--- config.mk ---
export PLATFORM = asap7
export DESIGN_NAME = byte_arbiter2
export DESIGN_NICKNAME = d
export VERILOG_FILES = /design/src/rtl/byte_arbiter2_pkg.sv /design/src/rtl/byte_arbiter2_rrarb2.sv /design/src/rtl/byte_arbiter2.sv
export SDC_FILE = /design/constraint.sdc
export NUM_CORES = 1
export LEC_CHECK = 0
export BUFFER_PORTS_ARGS = -buffer_cell BUFx2_ASAP7_75t_R
export CAP_MARGIN = 20
export CORE_MARGIN = 2
export CORE_UTILIZATION = 33
export CORNER = WC
export DETAILED_ROUTE_END_ITERATION = 10
export PLACE_DENSITY = 0.91
export SYNTH_ARGS = -nofsm -noshare
export SYNTH_HDL_FRONTEND = slang
export SYNTH_SLANG_ARGS = --single-unit
--- constraint.sdc ---
# times in ps, capacitances in fF
create_clock -name clk_i -period 525 [get_ports clk_i]
set_clock_uncertainty 5 [all_clocks]
set_input_delay 52.5 -clock clk_i [delete_from_list [all_inputs] [get_ports clk_i]]
set_output_delay 52.5 -clock clk_i [all_outputs]
set_load 2 [all_outputs]
--- src/rtl/byte_arbiter2_pkg.sv ---
// ---------------------------------------------------------------------------
// ByteBusPkg
// Shared types for the two-requester byte-bus arbiter.
//   owner_e     : which requester owns a transfer or read return
//   arb_state_e : arbiter lock state (idle, locked to A, locked to B)
//   PTR_A/PTR_B : encoding of the round-robin priority pointer
// ---------------------------------------------------------------------------
package ByteBusPkg;

    typedef enum logic [1:0] {
        OWN_NONE = 2'd0,
        OWN_A    = 2'd1,
        OWN_B    = 2'd2
    } owner_e;

    typedef enum logic [1:0] {
        ST_IDLE  = 2'd0,
        ST_OWN_A = 2'd1,
        ST_OWN_B = 2'd2
    } arb_state_e;

    localparam logic PTR_A = 1'b0;
    localparam logic PTR_B = 1'b1;

    // Pointer value that gives priority to the requester that did NOT just
    // complete; i_lastWasB=1 means B completed.
    function automatic logic next_ptr(input logic i_lastWasB);
        return i_lastWasB ? PTR_A : PTR_B;
    endfunction

endpackage

--- src/rtl/byte_arbiter2_rrarb2.sv ---
// ---------------------------------------------------------------------------
// RrArb2
// Two-way priority selector. With a single request the requester is granted
// directly; with both requesting the pointer picks the winner.
// Ports:
//   req_i[1:0]  in  request vector, bit 0 = A, bit 1 = B
//   pointer_i   in  priority pointer, 0 = A preferred, 1 = B preferred
//   grant_o[1:0] out one-hot grant (all zero when nothing requests)
// ---------------------------------------------------------------------------
module RrArb2 (
    input  logic [1:0] req_i,
    input  logic       pointer_i,
    output logic [1:0] grant_o
);

    always_comb begin
        grant_o = req_i;
        if (req_i == 2'b11) begin
            grant_o = pointer_i ? 2'b10 : 2'b01;
        end
    end

endmodule

--- src/rtl/byte_arbiter2.sv ---
// ---------------------------------------------------------------------------
// byte_arbiter2
// Shares one downstream byte-bus between two upstream requesters (A, B).
// A granted request is forwarded combinationally; if the downstream stalls
// (memHold_i=1) the grant is locked to that requester until it completes.
// Read data returns one cycle after completion, steered by the recorded
// owner of the last completed transfer.
// Ports:
//   clk_i, rst_i                  clock, synchronous active-low reset
//   a*_i / a*_o                   requester A request and response
//   b*_i / b*_o                   requester B request and response
//   mem*_o / memReadData_i,
//   memHold_i                     shared downstream port
// Parameters:
//   DATA_BYTE    data width in bytes
//   ADDR_SIZE    address width in bits
//   ROUND_ROBIN  1 = alternate priority after each completion, 0 = A fixed
// ---------------------------------------------------------------------------
module byte_arbiter2
    import ByteBusPkg::*;
#(
    parameter int DATA_BYTE   = 4,
    parameter int ADDR_SIZE   = 32,
    parameter int ROUND_ROBIN = 1
) (
    input  logic                     clk_i,
    input  logic                     rst_i,

    input  logic                     aEnable_i,
    input  logic                     aIsWrite_i,
    input  logic [DATA_BYTE-1:0]     aWriteMask_i,
    input  logic [ADDR_SIZE-1:0]     aAddr_i,
    input  logic [DATA_BYTE*8-1:0]   aWriteData_i,
    output logic [DATA_BYTE*8-1:0]   aReadData_o,
    output logic                     aHold_o,

    input  logic                     bEnable_i,
    input  logic                     bIsWrite_i,
    input  logic [DATA_BYTE-1:0]     bWriteMask_i,
    input  logic [ADDR_SIZE-1:0]     bAddr_i,
    input  logic [DATA_BYTE*8-1:0]   bWriteData_i,
    output logic [DATA_BYTE*8-1:0]   bReadData_o,
    output logic                     bHold_o,

    output logic                     memEnable_o,
    output logic                     memIsWrite_o,
    output logic [DATA_BYTE-1:0]     memWriteMask_o,
    output logic [ADDR_SIZE-1:0]     memAddr_o,
    output logic [DATA_BYTE*8-1:0]   memWriteData_o,
    input  logic [DATA_BYTE*8-1:0]   memReadData_i,
    input  logic                     memHold_i
);

    arb_state_e r_state;
    arb_state_e w_stateNxt;
    logic       r_ptr;
    logic       w_ptrNxt;
    owner_e     r_rdOwner;
    owner_e     w_rdOwnerNxt;

    logic [1:0] w_arbGrant;
    logic       w_gntA;
    logic       w_gntB;
    logic       w_complete;

    RrArb2 u_rrArb (
        .req_i     ({bEnable_i, aEnable_i}),
        .pointer_i (r_ptr),
        .grant_o   (w_arbGrant)
    );

    always_ff @(posedge clk_i) begin
        if (!rst_i) begin
            r_state   <= ST_IDLE;
            r_ptr     <= PTR_A;
            r_rdOwner <= OWN_A;
        end else begin
            r_state   <= w_stateNxt;
            r_ptr     <= w_ptrNxt;
            r_rdOwner <= w_rdOwnerNxt;
        end
    end

    always_comb begin
        w_gntA         = 1'b0;
        w_gntB         = 1'b0;
        w_stateNxt     = ST_IDLE;
        w_ptrNxt       = r_ptr;
        w_rdOwnerNxt   = r_rdOwner;
        memEnable_o    = 1'b0;
        memIsWrite_o   = 1'b0;
        memWriteMask_o = '0;
        memAddr_o      = '0;
        memWriteData_o = '0;
        aHold_o        = 1'b1;
        bHold_o        = 1'b1;
        aReadData_o    = '0;
        bReadData_o    = '0;

        // Grant selection. While locked, the owner keeps the grant only as
        // long as it keeps enable high; dropping it releases the lock with
        // no grant this cycle and no pointer change.
        if (rst_i) begin
            case (r_state)
                ST_IDLE: begin
                    w_gntA = w_arbGrant[0];
                    w_gntB = w_arbGrant[1];
                end
                ST_OWN_A: w_gntA = aEnable_i;
                ST_OWN_B: w_gntB = bEnable_i;
                default: begin
                    w_gntA = 1'b0;
                    w_gntB = 1'b0;
                end
            endcase
        end

        if (w_gntA) begin
            memEnable_o    = 1'b1;
            memIsWrite_o   = aIsWrite_i;
            memWriteMask_o = aWriteMask_i;
            memAddr_o      = aAddr_i;
            memWriteData_o = aWriteData_i;
        end else if (w_gntB) begin
            memEnable_o    = 1'b1;
            memIsWrite_o   = bIsWrite_i;
            memWriteMask_o = bWriteMask_i;
            memAddr_o      = bAddr_i;
            memWriteData_o = bWriteData_i;
        end

        if (rst_i) begin
            aHold_o = w_gntA ? memHold_i : aEnable_i;
            bHold_o = w_gntB ? memHold_i : bEnable_i;
            // Read return follows the last completed owner, not the current
            // grant, so data from a completion lands even while the other
            // requester is already being served.
            if (r_rdOwner == OWN_A) begin
                aReadData_o = memReadData_i;
            end else if (r_rdOwner == OWN_B) begin
                bReadData_o = memReadData_i;
            end
        end

        w_complete = (w_gntA | w_gntB) & ~memHold_i;

        if (w_gntA && memHold_i) begin
            w_stateNxt = ST_OWN_A;
        end else if (w_gntB && memHold_i) begin
            w_stateNxt = ST_OWN_B;
        end

        if (w_complete) begin
            w_rdOwnerNxt = w_gntB ? OWN_B : OWN_A;
            if (ROUND_ROBIN != 0) begin
                w_ptrNxt = next_ptr(w_gntB);
            end
        end
    end

endmodule
Word level (Yosys, flattened, before mapping)
Index checks and enable logic that the tools add are counted.

word-level totals
  bits in registers = 5
  input port bits = 175
  output and inout port bits = 136
  logic and storage cells = 46

cells by class
  eq/ne operators = 5
  muxes and demuxes = 29
  bitwise operators = 4
  reductions and logical operators = 4

operators with widths
  cell                                                             number
  32-bit 2-to-1 mux                                                9
  1-bit 2-to-1 mux                                                 12
  2-bit 2-to-1 mux                                                 4
  4-bit 2-to-1 mux                                                 2
  2-bit == test, second input constant                             3
  2-bit by 1-bit == test with 1-bit output, second input constant  2
  1-bit case mux with 2 select lines                               2
  1-bit logical AND                                                2
  2-bit zero test                                                  1
  1-bit inverter                                                   2
  2-bit OR reduction                                               1
  1-bit bitwise AND                                                1
  1-bit OR                                                         1

Longest topological paths before layout
Gate-level depths: netlist of run 1.

  word-level depth = 7
  depth in mapped cells = 6
  mapped depth without buffers = 3

Cells and area by module
From an unflattened synthesis of run 1, not the netlist that was laid out.

second synthesis, totals
  cell total of the unflattened synthesis = 373
  area, all modules = 35.240 um^2

by module, submodules not included
  module         times used  cells an instance  area each (um^2)  sequential area each (um^2)
  byte_arbiter2  1           370                34.963            1.458
  RrArb2         1           3                  0.277             0.000

Worst setup path after synthesis of run 1
No wires, ideal clock.

  kind = reg-to-output
  start point = register r_ptr
  end point = output port memAddr_o[0]
  data arrival time = 265.9 ps
  required time = 467.5 ps
  path slack = 201.6 ps
  cell stages (with the launch flop) = 5
  buffers on the path = 1
  cell sequence = DFFHQNx1 > AND3x1 > NOR3x1 > BUFx3 > AO22x2

on the way
  longest elaborated chain between the ends = 6
  elaborated cells between the ends (all ways) = 8
  classes of those cells = mux: 8

ends and longest elaborated chain
  element                             RTL line                    source
  from (decl)                         byte_arbiter2.sv:56         logic r_ptr;
  from (signal assigned)              byte_arbiter2.sv:79         r_ptr <= w_ptrNxt;
  2-bit 2-to-1 mux (*)                byte_arbiter2_rrarb2.sv:19  grant_o = pointer_i ? 2'b10 : 2'b01;
  2-bit 2-to-1 mux (*)                byte_arbiter2_rrarb2.sv:18  if (req_i == 2'b11) begin
  1-bit case mux with 2 select lines  byte_arbiter2.sv:104        case (r_state)
  1-bit 2-to-1 mux                    byte_arbiter2.sv:103        if (rst_i) begin
  32-bit 2-to-1 mux                   byte_arbiter2.sv:124        end else if (w_gntB) begin
  32-bit 2-to-1 mux (*)               byte_arbiter2.sv:118        if (w_gntA) begin
  to (decl)                           byte_arbiter2.sv:48         output logic [ADDR_SIZE-1:0] memAddr_o,

Mark *: on every way between the ends. The rest lies on a longest branch, timed or not.

Worst setup path after layout of run 1
  start point = register r_state[0]
  end point = output port memAddr_o[4]

on the way
  longest elaborated chain between the ends = 5
  elaborated cells between the ends (all ways) = 9
  classes of those cells = eq/ne: 2; mux: 6; reduce/logical: 1

ends and longest elaborated chain
  element                                           RTL line              source
  from (decl)                                       byte_arbiter2.sv:54   arb_state_e r_state;
  from (signal assigned)                            byte_arbiter2.sv:78   r_state <= w_stateNxt;
  2-bit == test or 2-bit zero test (tied branches)  byte_arbiter2.sv:104
  1-bit case mux with 2 select lines                byte_arbiter2.sv:104
  1-bit 2-to-1 mux                                  byte_arbiter2.sv:103
  32-bit 2-to-1 mux                                 byte_arbiter2.sv:124
  32-bit 2-to-1 mux (*)                             byte_arbiter2.sv:118

Marks and branches as above.

==> results.md, run 1 <==
* Final-report hold violation count at 0
* Cts hold-fix bufs at 0
* Layout Cells excl Fill at 544
* Endpoint of the lowest-slack register-to-register path: r_state[0]
* Slew @ Worst Pin at 253 ps
* Sequential area share after synthesis at 0.0621
* Mapped Cells at 193
* M2 wire length at 389 µm
* Post-synth top area cell: AO22x2
* Critical Path Slowest Stage Cell: BUFx2
* Max_cap viols at 0
* Detail Route M4 WL at 289 µm
* DR top layer: M5
* Status: finished clean
* Wire per inst at 2.85 µm
* Hold depth at 2
* Critical path's largest stage delay at 93 ps
* Flop2flop setup slack at 184 ps
* P per Cell Area at 1950 nW/µm²
* Row cnt at 30
* Crit path launch type: flop
* Antenna viol nets, final at 0
* Setup TNS at 0 ps
* Final period util at 0.912
* Crit path arrival time at 421 ps
* Die Footprint at 155 µm²
* Worst skew pair latency at 51 ps
* HP Start: memHold_i
* Clock Sinks at 5
* Cts bufs inserted at 3
* Mapped Area at 23.5 µm²
* Worst EP required at 468 ps
* Synth top area share at 0.428
* NumNets Final at 660
* Hold WC Path Type: primary input to flop
* Cell Area, Placed at 44.5 µm²
* Hold Slack at 30.6 ps
* Syn Nets at 368
* Final setup violation count at 0
* Synth top area cells: AO22x2, AND3x1, BUFx12f
* Cts repair resizes at 0
* CP Max Fanout at 35
* Post-synthesis register bit count at 5
* Synth top cells by count: AO22x2, AND3x1, BUFx2, BUFx12f, BUFx3
* Worst Path Class, Setup: flop to output pin
* First-pass GRT wire length at 2090 µm
* Post-CTS Setup Bufs at 0
* Post-synth top flop: DFFHQNx1
* RSZ-0062 raised after global routing: no
* Routed WL at 1550 µm
* Dpl cells at 540
* CP cell instances: NAND2x1 -> OA21x2 -> BUFx2 -> AO22x2 -> BUFx2
* CTS root buffer: BUFx2
* H-tree depth at 1
* Chip Width at 12.4 µm
* Final Max Slew Viols at 0
* GRT Residual Overflow at 0
* Clock-pin slew on the worst setup and hold paths at 18 ps
* GP Congestion at 0.633
* Crit. End Element: output pin
* Vias per cell at 6.68
* GRT Util Overall at 0.110
* Slew headroom at 0.209
* Die H at 12.4 µm
* Static leakage at 649 nW
* Largest net degree at the start of global routing at 72
* Starting Density at 0.346
* Syn. warnings at 1
* Post-layout util at 0.661
* Io pins at 311
* M3 wire length at 557 µm
* Yosys cell types at 19
* Final min period at 479 ps
* Final instance area at 44.8 µm²
* Synthesis-to-finish area growth at 90.7%
* Via count at 3,632
* I/O Buffers at 310
* Vias in the first global route at 3,400
* Launching point of the worst reg2reg path: r_state[0]
* # diodes at 0
* Initial DRC Count at 68
* CTS Buffer Depth at 2
* Core area at 67.8 µm²
* Fmax at 2090 MHz
* TritonCTS clock tree: done
* Drt drc at 0
* Reg2reg path depth at 4
* Share of cells above drive strength 1 at 0.822
* Mean Syn Cell Area at 0.122 µm²
* Top-count cell post-synth: AO22x2
* Dpl hpwl at 1400 µm
* DRT Pass-1 Iters at 4
* Critical path's most frequent cell: BUFx2
* Async set-reset flop share out of synthesis at 0
* VDD IR-drop max at 0.715 mV
* Hold EP: r_rdOwner[1]
-- sequential cells by signal, summed over array words and instances (netlist names) --
signal,cells
r_rdOwner,2
r_state,2
r_ptr,1
-- where the power goes --
group	internal [mW]	switching (mW)
clock network	0.00593	0.00339
logic	0.0371	0.0303
registers	0.00959	0.000318
total	0.0526	0.0341
-- metal layers --
metal | track usage | up-vias
M2 | 0.166 | 1661
M6 | 0 | 0
M7 | 0 | -
M1 | - | 1347
M5 | 0.112 | 0
M4 | 0.0968 | 212
M3 | 0.183 | 412
-- cells by family after synthesis --
logic type	Yosys count	share of synthesized area
AND/OR/NAND/NOR	78	0.294
buffers and inverters	34	0.171
AO/OA/AOI/OAI	76	0.473
flip-flops	5	0.0621
-- worst max-delay path by stage --
stage	from	endpoint	slack, ps	cells past startpoint
floorplan	r_ptr	memAddr_o[0]	202	4
global route	r_state[0]	memAddr_o[4]	33	5
finish	r_state[0]	memAddr_o[4]	46	5
CTS	r_state[0]	memAddr_o[22]	51	5
detailed placement	r_state[0]	memAddr_o[4]	108	5
global placement	r_state[0]	memAddr_o[18]	115	5
-- worst max-delay path, delay by kind of cell (launching register included) --
kind	cells	cell delay [ps]
AOI/OAI and AO/OA	2	111
DFF	1	82
and+or+nand+nor	1	39
buffers and inverters	2	127
-- per-stage QoR --
step	total power, mW	setup slack (ps)
final	0.0873	46.1
after global routing	0.0908	33.4
after CTS	0.0879	50.8
after detailed placement	0.0786	108
after global placement	0.0777	115
after floorplan	0.0476	202
-- layout make-up --
type	instances	area [µm²]
clock buffer	4	0.292
fill	380	23.0
timing repair buffer	316	23.1
sequential	5	1.46
inverter	5	0.219
multi-input combinational	154	18.0
tap	60	1.75
-- cell usage in the layout, fill, tap and decap left out --
| master | synthesis | routed |
|---|---|---|
| AO22x2 | 69 | 69 |
| AND2x2 | 5 | 5 |
| AND3x1 | 67 | 67 |
| OAI22x1 | 1 | 1 |
| BUFx3 | 7 | 2 |
| OA22x2 | 2 | 2 |
| OA221x2 | 1 | 1 |
| AO22x1 | 1 | 1 |
| NOR2x1 | 1 | 1 |
| INVx1 | 5 | 5 |
| NOR3x1 | 1 | 1 |
| BUFx2 | 13 | 318 |
| AOI22x1 | 1 | 1 |
| OR3x1 | 1 | 1 |
| DFFHQNx1 | 5 | 5 |
| OA21x2 | 1 | 1 |
| NAND2x1 | 3 | 3 |
No activity file was read; power rests on OpenSTA's default activity.
==> run 2, diff against run 1 <==
--- a/config.mk
+++ b/config.mk
@@ -11,7 +11,7 @@
 export CORE_UTILIZATION = 33
 export CORNER = WC
 export DETAILED_ROUTE_END_ITERATION = 10
-export PLACE_DENSITY = 0.91
+export PLACE_DENSITY_LB_ADDON = 0.3
 export SYNTH_ARGS = -nofsm -noshare
 export SYNTH_HDL_FRONTEND = slang
 export SYNTH_SLANG_ARGS = --single-unit
==> constraint.sdc (replaced) <==
# times in ps, capacitances in fF
create_clock -name clk_i -period 570 [get_ports clk_i]
set_clock_uncertainty 5 [all_clocks]
set_input_delay 57 -clock clk_i [delete_from_list [all_inputs] [get_ports clk_i]]
set_output_delay 57 -clock clk_i [all_outputs]
set_load 2 [all_outputs]
==> results.md, run 2 (same netlist as run 1, synthesis figures left out) <==
* Status: finished clean
* Worst skew pair latency at 51 ps (about the same)
* Clock-pin slew on the worst setup and hold paths at 18 ps (about the same)
* Routed WL at 1630 µm (+4.9%)
* Max_cap viols at 0 (unchanged)
* Synthesis-to-finish area growth at 91.1%
* Crit. End Element: output pin
* RSZ-0062 raised after global routing: no
* Launching point of the worst reg2reg path: r_state[0]
* Largest regs: r_rdOwner (2), r_state (2), r_ptr (1)
* Crit path launch type: flop
* Final period util at 0.900
* P per Cell Area at 1810 nW/µm² (-7.4%)
* CP startpoint: r_ptr
* Buf/Inv on CP at 2 (unchanged)
* CP Max Fanout at 51 (+46%)
* Commonest non-fill, non-tap cell in the layout: BUFx2
* Largest net degree at the start of global routing at 72 (unchanged)
* GRT Util Overall at 0.116 (+0.00558)
* HP Start: memHold_i
* Worst EP required at 508 ps (+40 ps)
* Cts hold-fix bufs at 0 (unchanged)
* Wire per inst at 2.99 µm (+4.9%)
* Vias in the first global route at 3,442 (+1.2%)
* Chip Width at 12.4 µm (unchanged)
* DRT Pass-1 Iters at 3 (-1)
* Setup TNS at 0 ps (unchanged)
* Die H at 12.4 µm (unchanged)
* Critical Path Slowest Stage Cell: BUFx2
* Final min period at 513 ps
* Post-CTS Setup Bufs at 0 (unchanged)
* H-tree depth at 1 (unchanged)
* CTS Buffer Depth at 2 (unchanged)
* Drt drc at 0 (unchanged)
* Critical path's most frequent cell: BUFx2
* I/O Buffers at 310 (unchanged)
* Dpl hpwl at 1470 µm (+4.6%)
* Worst Path Class, Setup: flop to output pin
* Slew headroom at 0.196 (-0.0131)
* Static leakage at 653 nW (+0.59%)
* Critical path's largest stage delay at 104 ps (+11 ps)
* Share of cells above drive strength 1 at 0.822 (unchanged)
* Vias per cell at 6.72 (+0.61%)
* TritonCTS clock tree: done
* # diodes at 0 (unchanged)
* Antenna viol nets, final at 0 (unchanged)
* Crit path arrival time at 451 ps (+29 ps)
* Final setup violation count at 0 (unchanged)
* Fmax at 1950 MHz
* Initial DRC Count at 114 (+68%)
* First-pass GRT wire length at 2180 µm (+3.9%)
* Io pins at 311 (unchanged)
* Final-report hold violation count at 0 (unchanged)
* Row cnt at 30 (unchanged)
* Final instance area at 44.9 µm² (+0.23%)
* Via count at 3,654 (+0.61%)
* Hold WC Path Type: primary input to flop
* Final Max Slew Viols at 0 (unchanged)
* CP cell instances: AND3x1 -> NOR3x1 -> BUFx2 -> AO22x2 -> BUFx2
* Cell Area, Placed at 44.6 µm² (+0.23%)
* VDD IR-drop max at 0.503 mV (-30%)
* Cts repair resizes at 0 (unchanged)
* NumNets Final at 660 (unchanged)
* Starting Density at 0.346 (unchanged)
* Top Family by Delay on Critical Path: buffers and inverters
* Slew @ Worst Pin at 257 ps (+4.20 ps)
* Commonest cells after routing, fill and taps aside: BUFx2, AO22x2, AND3x1
* Clock Sinks at 5 (unchanged)
* CTS root buffer: BUFx2
* Die Footprint at 155 µm² (unchanged)
* Cts bufs inserted at 3 (unchanged)
* Core area at 67.8 µm² (unchanged)
* GP Congestion at 0.641 (+1.4%)
* GRT Residual Overflow at 0 (unchanged)
-- run 2: changes by cell type in the layout (fill, tap and decap cells not counted) --
cell and change:
BUFx6f +1, BUFx2 -3, BUFx3 +2
-- run 2: final timing paths --
check	end	slack, ps	depth (start not counted)
worst max-delay path	memWriteData_o[26]	57	5
worst min-delay path	r_rdOwner[1]	34	2
worst max register to register	r_state[0]	222	4
worst min register to register	r_rdOwner[1]	103	3
-- run 2: area by class of cell --
cell class,instances,area (µm²)
Tap cell,60,1.75
Fill cell,391,22.9
Multi-Input combinational cell,154,18.0
Inverter,5,0.219
Sequential cell,5,1.46
Clock buffer,4,0.292
Timing Repair Buffer,316,23.2
-- run 2: through the flow --
stage	cells	utilization	power [mW]	setup slack [ps]	hold WS [ps]
4_1_cts	544	0.662	0.0814	64.2	33.2
2_1_floorplan	193	-	0.0438	242	44.4
6_report	544	0.662	0.0810	57.1	33.5
3_3_place_gp	540	0.658	0.0722	127	88.4
5_1_grt	544	0.662	0.0843	44.6	34.8
3_5_place_dp	540	0.658	0.0728	121	89.2
-- run 2: power breakdown --
| part | total, mW | leakage (nW) | internal (mW) | switching, mW |
|---|---|---|---|---|
| registers | 0.00912 | 14.0 | 0.00882 | 0.000285 |
| logic | 0.0632 | 635 | 0.0344 | 0.0282 |
| clock network | 0.00871 | 3.77 | 0.00546 | 0.00325 |
| total | 0.0810 | 653 | 0.0486 | 0.0317 |
-- run 2: routing by layer --
| layer | wire length, µm | vias up | track usage |
|---|---|---|---|
| M1 | - | 1347 | - |
| M2 | 377 | 1676 | 0.166 |
| M3 | 636 | 412 | 0.210 |
| M4 | 309 | 217 | 0.100 |
| M5 | 302 | 2 | 0.105 |
| M6 | 0 | 0 | 0 |
| M7 | 0 | - | 0 |
==> run 3, diff against run 2 <==
--- a/config.mk
+++ b/config.mk
@@ -5,11 +5,13 @@
 export SDC_FILE = /design/constraint.sdc
 export NUM_CORES = 1
 export LEC_CHECK = 0
+export ABC_AREA = 1
 export BUFFER_PORTS_ARGS = -buffer_cell BUFx2_ASAP7_75t_R
 export CAP_MARGIN = 20
 export CORE_MARGIN = 2
-export CORE_UTILIZATION = 33
+export CORE_UTILIZATION = 38
 export CORNER = WC
+export CTS_CLUSTER_SIZE = 16
 export DETAILED_ROUTE_END_ITERATION = 10
 export PLACE_DENSITY_LB_ADDON = 0.3
 export SYNTH_ARGS = -nofsm -noshare
==> results.md, run 3 <==
* Status: finished clean
* Final Max Slew Viols at 0 (unchanged)
* HP Start: memHold_i
* Net switching share of the total power at 0.456 (+0.0646)
* Compound-Gate Fraction of Synth Area at 0.375 (-0.0978)
* Chip Width at 13.0 µm (+4.6%)
* Slew @ Worst Pin at 215 ps (-42.5 ps)
* Synth top cells by count: INVx1, OAI22x1, AND3x1, BUFx2, BUFx6f
* Core area at 77.0 µm² (+14%)
* Via count at 4,106 (+12%)
* Worst Path Class, Setup: flop to output pin
* Reg2reg path depth at 4 (unchanged)
* Cts bufs inserted at 3 (unchanged)
* First-pass GRT wire length at 2310 µm (+6.4%)
* M3 wire length at 621 µm (-2.4%)
* VDD IR-drop max at 0.645 mV (+28%)
* Post-synth top flop: DFFHQNx1
* Mapped Area at 30.9 µm² (+31%)
* Worst EP required at 508 ps (about the same)
* Top-count cell post-synth: INVx1
* Static leakage at 720 nW (+10%)
* Comb power frac at 0.798 (+0.018)
* GRT Util Overall at 0.110 (-0.00607)
* Starting Density at 0.401 (+0.0543)
* CP Max Fanout at 26 (-49%)
* Share of cells above drive strength 1 at 0.517 (-0.305)
* Adder-Cell Fraction of Synth Area at 0 (unchanged)
* Hold depth at 3 (+1)
* Mapped Cells at 342 (+77%)
* NumNets Final at 810 (+23%)
* Vias per cell at 5.88 (-12%)
* Flop2flop setup slack at 239 ps (+17 ps)
* Detail Route M4 WL at 332 µm (+7.4%)
* Commonest cells after routing, fill and taps aside: BUFx2, INVx1, OAI22x1
* Fmax at 1970 MHz (+1.3%)
* P per Cell Area at 1690 nW/µm² (-6.3%)
* Cts repair resizes at 0 (unchanged)
* Drt drc at 0 (unchanged)
* Io pins at 311 (unchanged)
* Clock power share at 0.100 (-0.008)
* RSZ-0062 raised after global routing: no
* Clock-pin slew on the worst setup and hold paths at 20 ps (+2 ps)
* GP Congestion at 0.598 (-6.8%)
* I/O Buffers at 310 (unchanged)
* Crit path launch type: flop
* Syn Nets at 517 (+40%)
* Launching point of the worst reg2reg path: r_ptr
* Max_cap viols at 0 (unchanged)
* Clock Sinks at 5 (unchanged)
* DRT Pass-1 Iters at 2 (-1)
* Mean Syn Cell Area at 0.0902 µm² (-26%)
* Worst skew pair latency at 52 ps (about the same)
* Slew headroom at 0.329 (+0.133)
* Sequential power share at 0.103 (-0.010)
* TritonCTS clock tree: done
* Largest family of logic cells by synthesized area: compound AO/OA/AOI/OAI gates
* Crit. End Element: output pin
* Wire per inst at 2.31 µm (-23%)
* Antenna viol nets, final at 0 (unchanged)
* Endpoint of the lowest-slack register-to-register path: r_state[1]
* Setup TNS at 0 ps (unchanged)
* Final min period at 506 ps (-6.43 ps)
* Sw Pwr at 0.0405 mW (+28%)
* Yosys cell types at 15 (-4)
* CTS root buffer: BUFx2
* Dpl hpwl at 1480 µm (+0.73%)
* Crit path arrival time at 444 ps (-6 ps)
* Vias in the first global route at 4,059 (+18%)
* Commonest non-fill, non-tap cell in the layout: BUFx2
* GRT Residual Overflow at 0 (unchanged)
* Largest net degree at the start of global routing at 66 (-8.3%)
* Initial DRC Count at 91 (-20%)
* Post-synth top area cell: OAI22x1
* CTS Buffer Depth at 2 (unchanged)
* Syn. warnings at 1 (unchanged)
* Async set-reset flop share out of synthesis at 0 (unchanged)
* Post-CTS Setup Bufs at 0 (unchanged)
* # diodes at 0 (unchanged)
* Cts hold-fix bufs at 0 (unchanged)
* Synthesis-to-finish area growth at 70.1%
* Synth top area cells: OAI22x1, INVx1, AND3x1
* XOR/XNOR Fraction of Synth Area at 0 (unchanged)
* Routed WL at 1620 µm (-0.68%)
* Number of fillers in the final layout at 458 (+17%)
* H-tree depth at 1 (unchanged)
* Die H at 13.0 µm (+4.6%)
* Synth top area share at 0.326 (-0.102)
* Post-layout util at 0.682 (+0.0195)
* M2 wire length at 412 µm (+9.3%)
* Final period util at 0.889 (-0.0113)
* Final-report hold violation count at 0 (unchanged)
* Final setup violation count at 0 (unchanged)
* Largest regs: r_rdOwner (2), r_state (2), r_ptr (1)
* Hold WC Path Type: primary input to flop
* Hold EP: r_rdOwner[0]
* Sequential area share after synthesis at 0.0473 (-0.0148)
* Post-synthesis register bit count at 5 (unchanged)
* Row cnt at 32 (+6.7%)
* Die Footprint at 169 µm² (+9.4%)
* Internal power at 0.0476 mW (-2.3%)
* Simple-Gate Fraction of Synth Area at 0.238 (-0.0559)
run 3: metrics by stage:
step | worst slack [ps] | hold WS, ps | area [µm²] | cells | power (mW)
final | 63.5 | 52.8 | 52.5 | 698 | 0.0888
after global routing | 44.3 | 55.3 | 52.5 | 698 | 0.0931
after CTS | 67.3 | 52.8 | 52.5 | 698 | 0.0894
after detailed placement | 126 | 102 | 52.2 | 694 | 0.0805
after global placement | 133 | 99.7 | 52.2 | 694 | 0.0797
after floorplan | 238 | 96.4 | 30.9 | 342 | 0.0513
run 3: cell type report:
cell class                 count  area [µm²]  area share
tap                           64        1.87      0.0356
multi-input combinational    162        18.9       0.360
sequential                     5        1.46      0.0278
timing repair buffer         318        23.6       0.449
inverter                     145        6.39       0.122
clock buffer                   4       0.292     0.00556
run 3: critical path, cell delays in order (launching register included):
cell,delay [ps]
DFFHQNx1,98
INVx1,38
AOI21x1,39
INVx4,59
BUFx6f,70
OAI22x1,28
BUFx2,41
run 3: kinds of logic (layout without fill, tap and decap cells):
| group | after synthesis | after routing |
|---|---|---|
| and+or+nand+nor | 80 | 80 |
| buffers and inverters | 175 | 467 |
| AOI/OAI and AO/OA | 82 | 82 |
| DFF | 5 | 5 |
run 3: how the worst max path moves through the flow:
stage               startpoint  depth (start not counted)  slack (ps)                  to
global route             r_ptr                          6          44   memWriteData_o[3]
global placement         rst_i                          7         133   memWriteData_o[4]
CTS                      r_ptr                          6          67  memWriteData_o[31]
floorplan           r_state[0]                          6         238             aHold_o
detailed placement       rst_i                          7         126  memWriteData_o[31]
finish                   r_ptr                          6          64  memWriteData_o[31]
run 3: layer usage:
| layer | global-route usage | share of wire |
|---|---|---|
| M6 | 0 | 0 |
| M3 | 0.195 | 0.38 |
| M4 | 0.108 | 0.21 |
| M5 | 0.0809 | 0.15 |
| M7 | 0 | 0 |
| M2 | 0.166 | 0.26 |
run 3: power groups by stage:
stage	clock, mW	sequential [mW]	combinational, mW
CTS	0.00887	0.00914	0.0713
global placement	0	0.00935	0.0704
global route	0.00950	0.00915	0.0744
finish	0.00883	0.00914	0.0708
detailed placement	0	0.00936	0.0712
floorplan	0	0.00932	0.0419
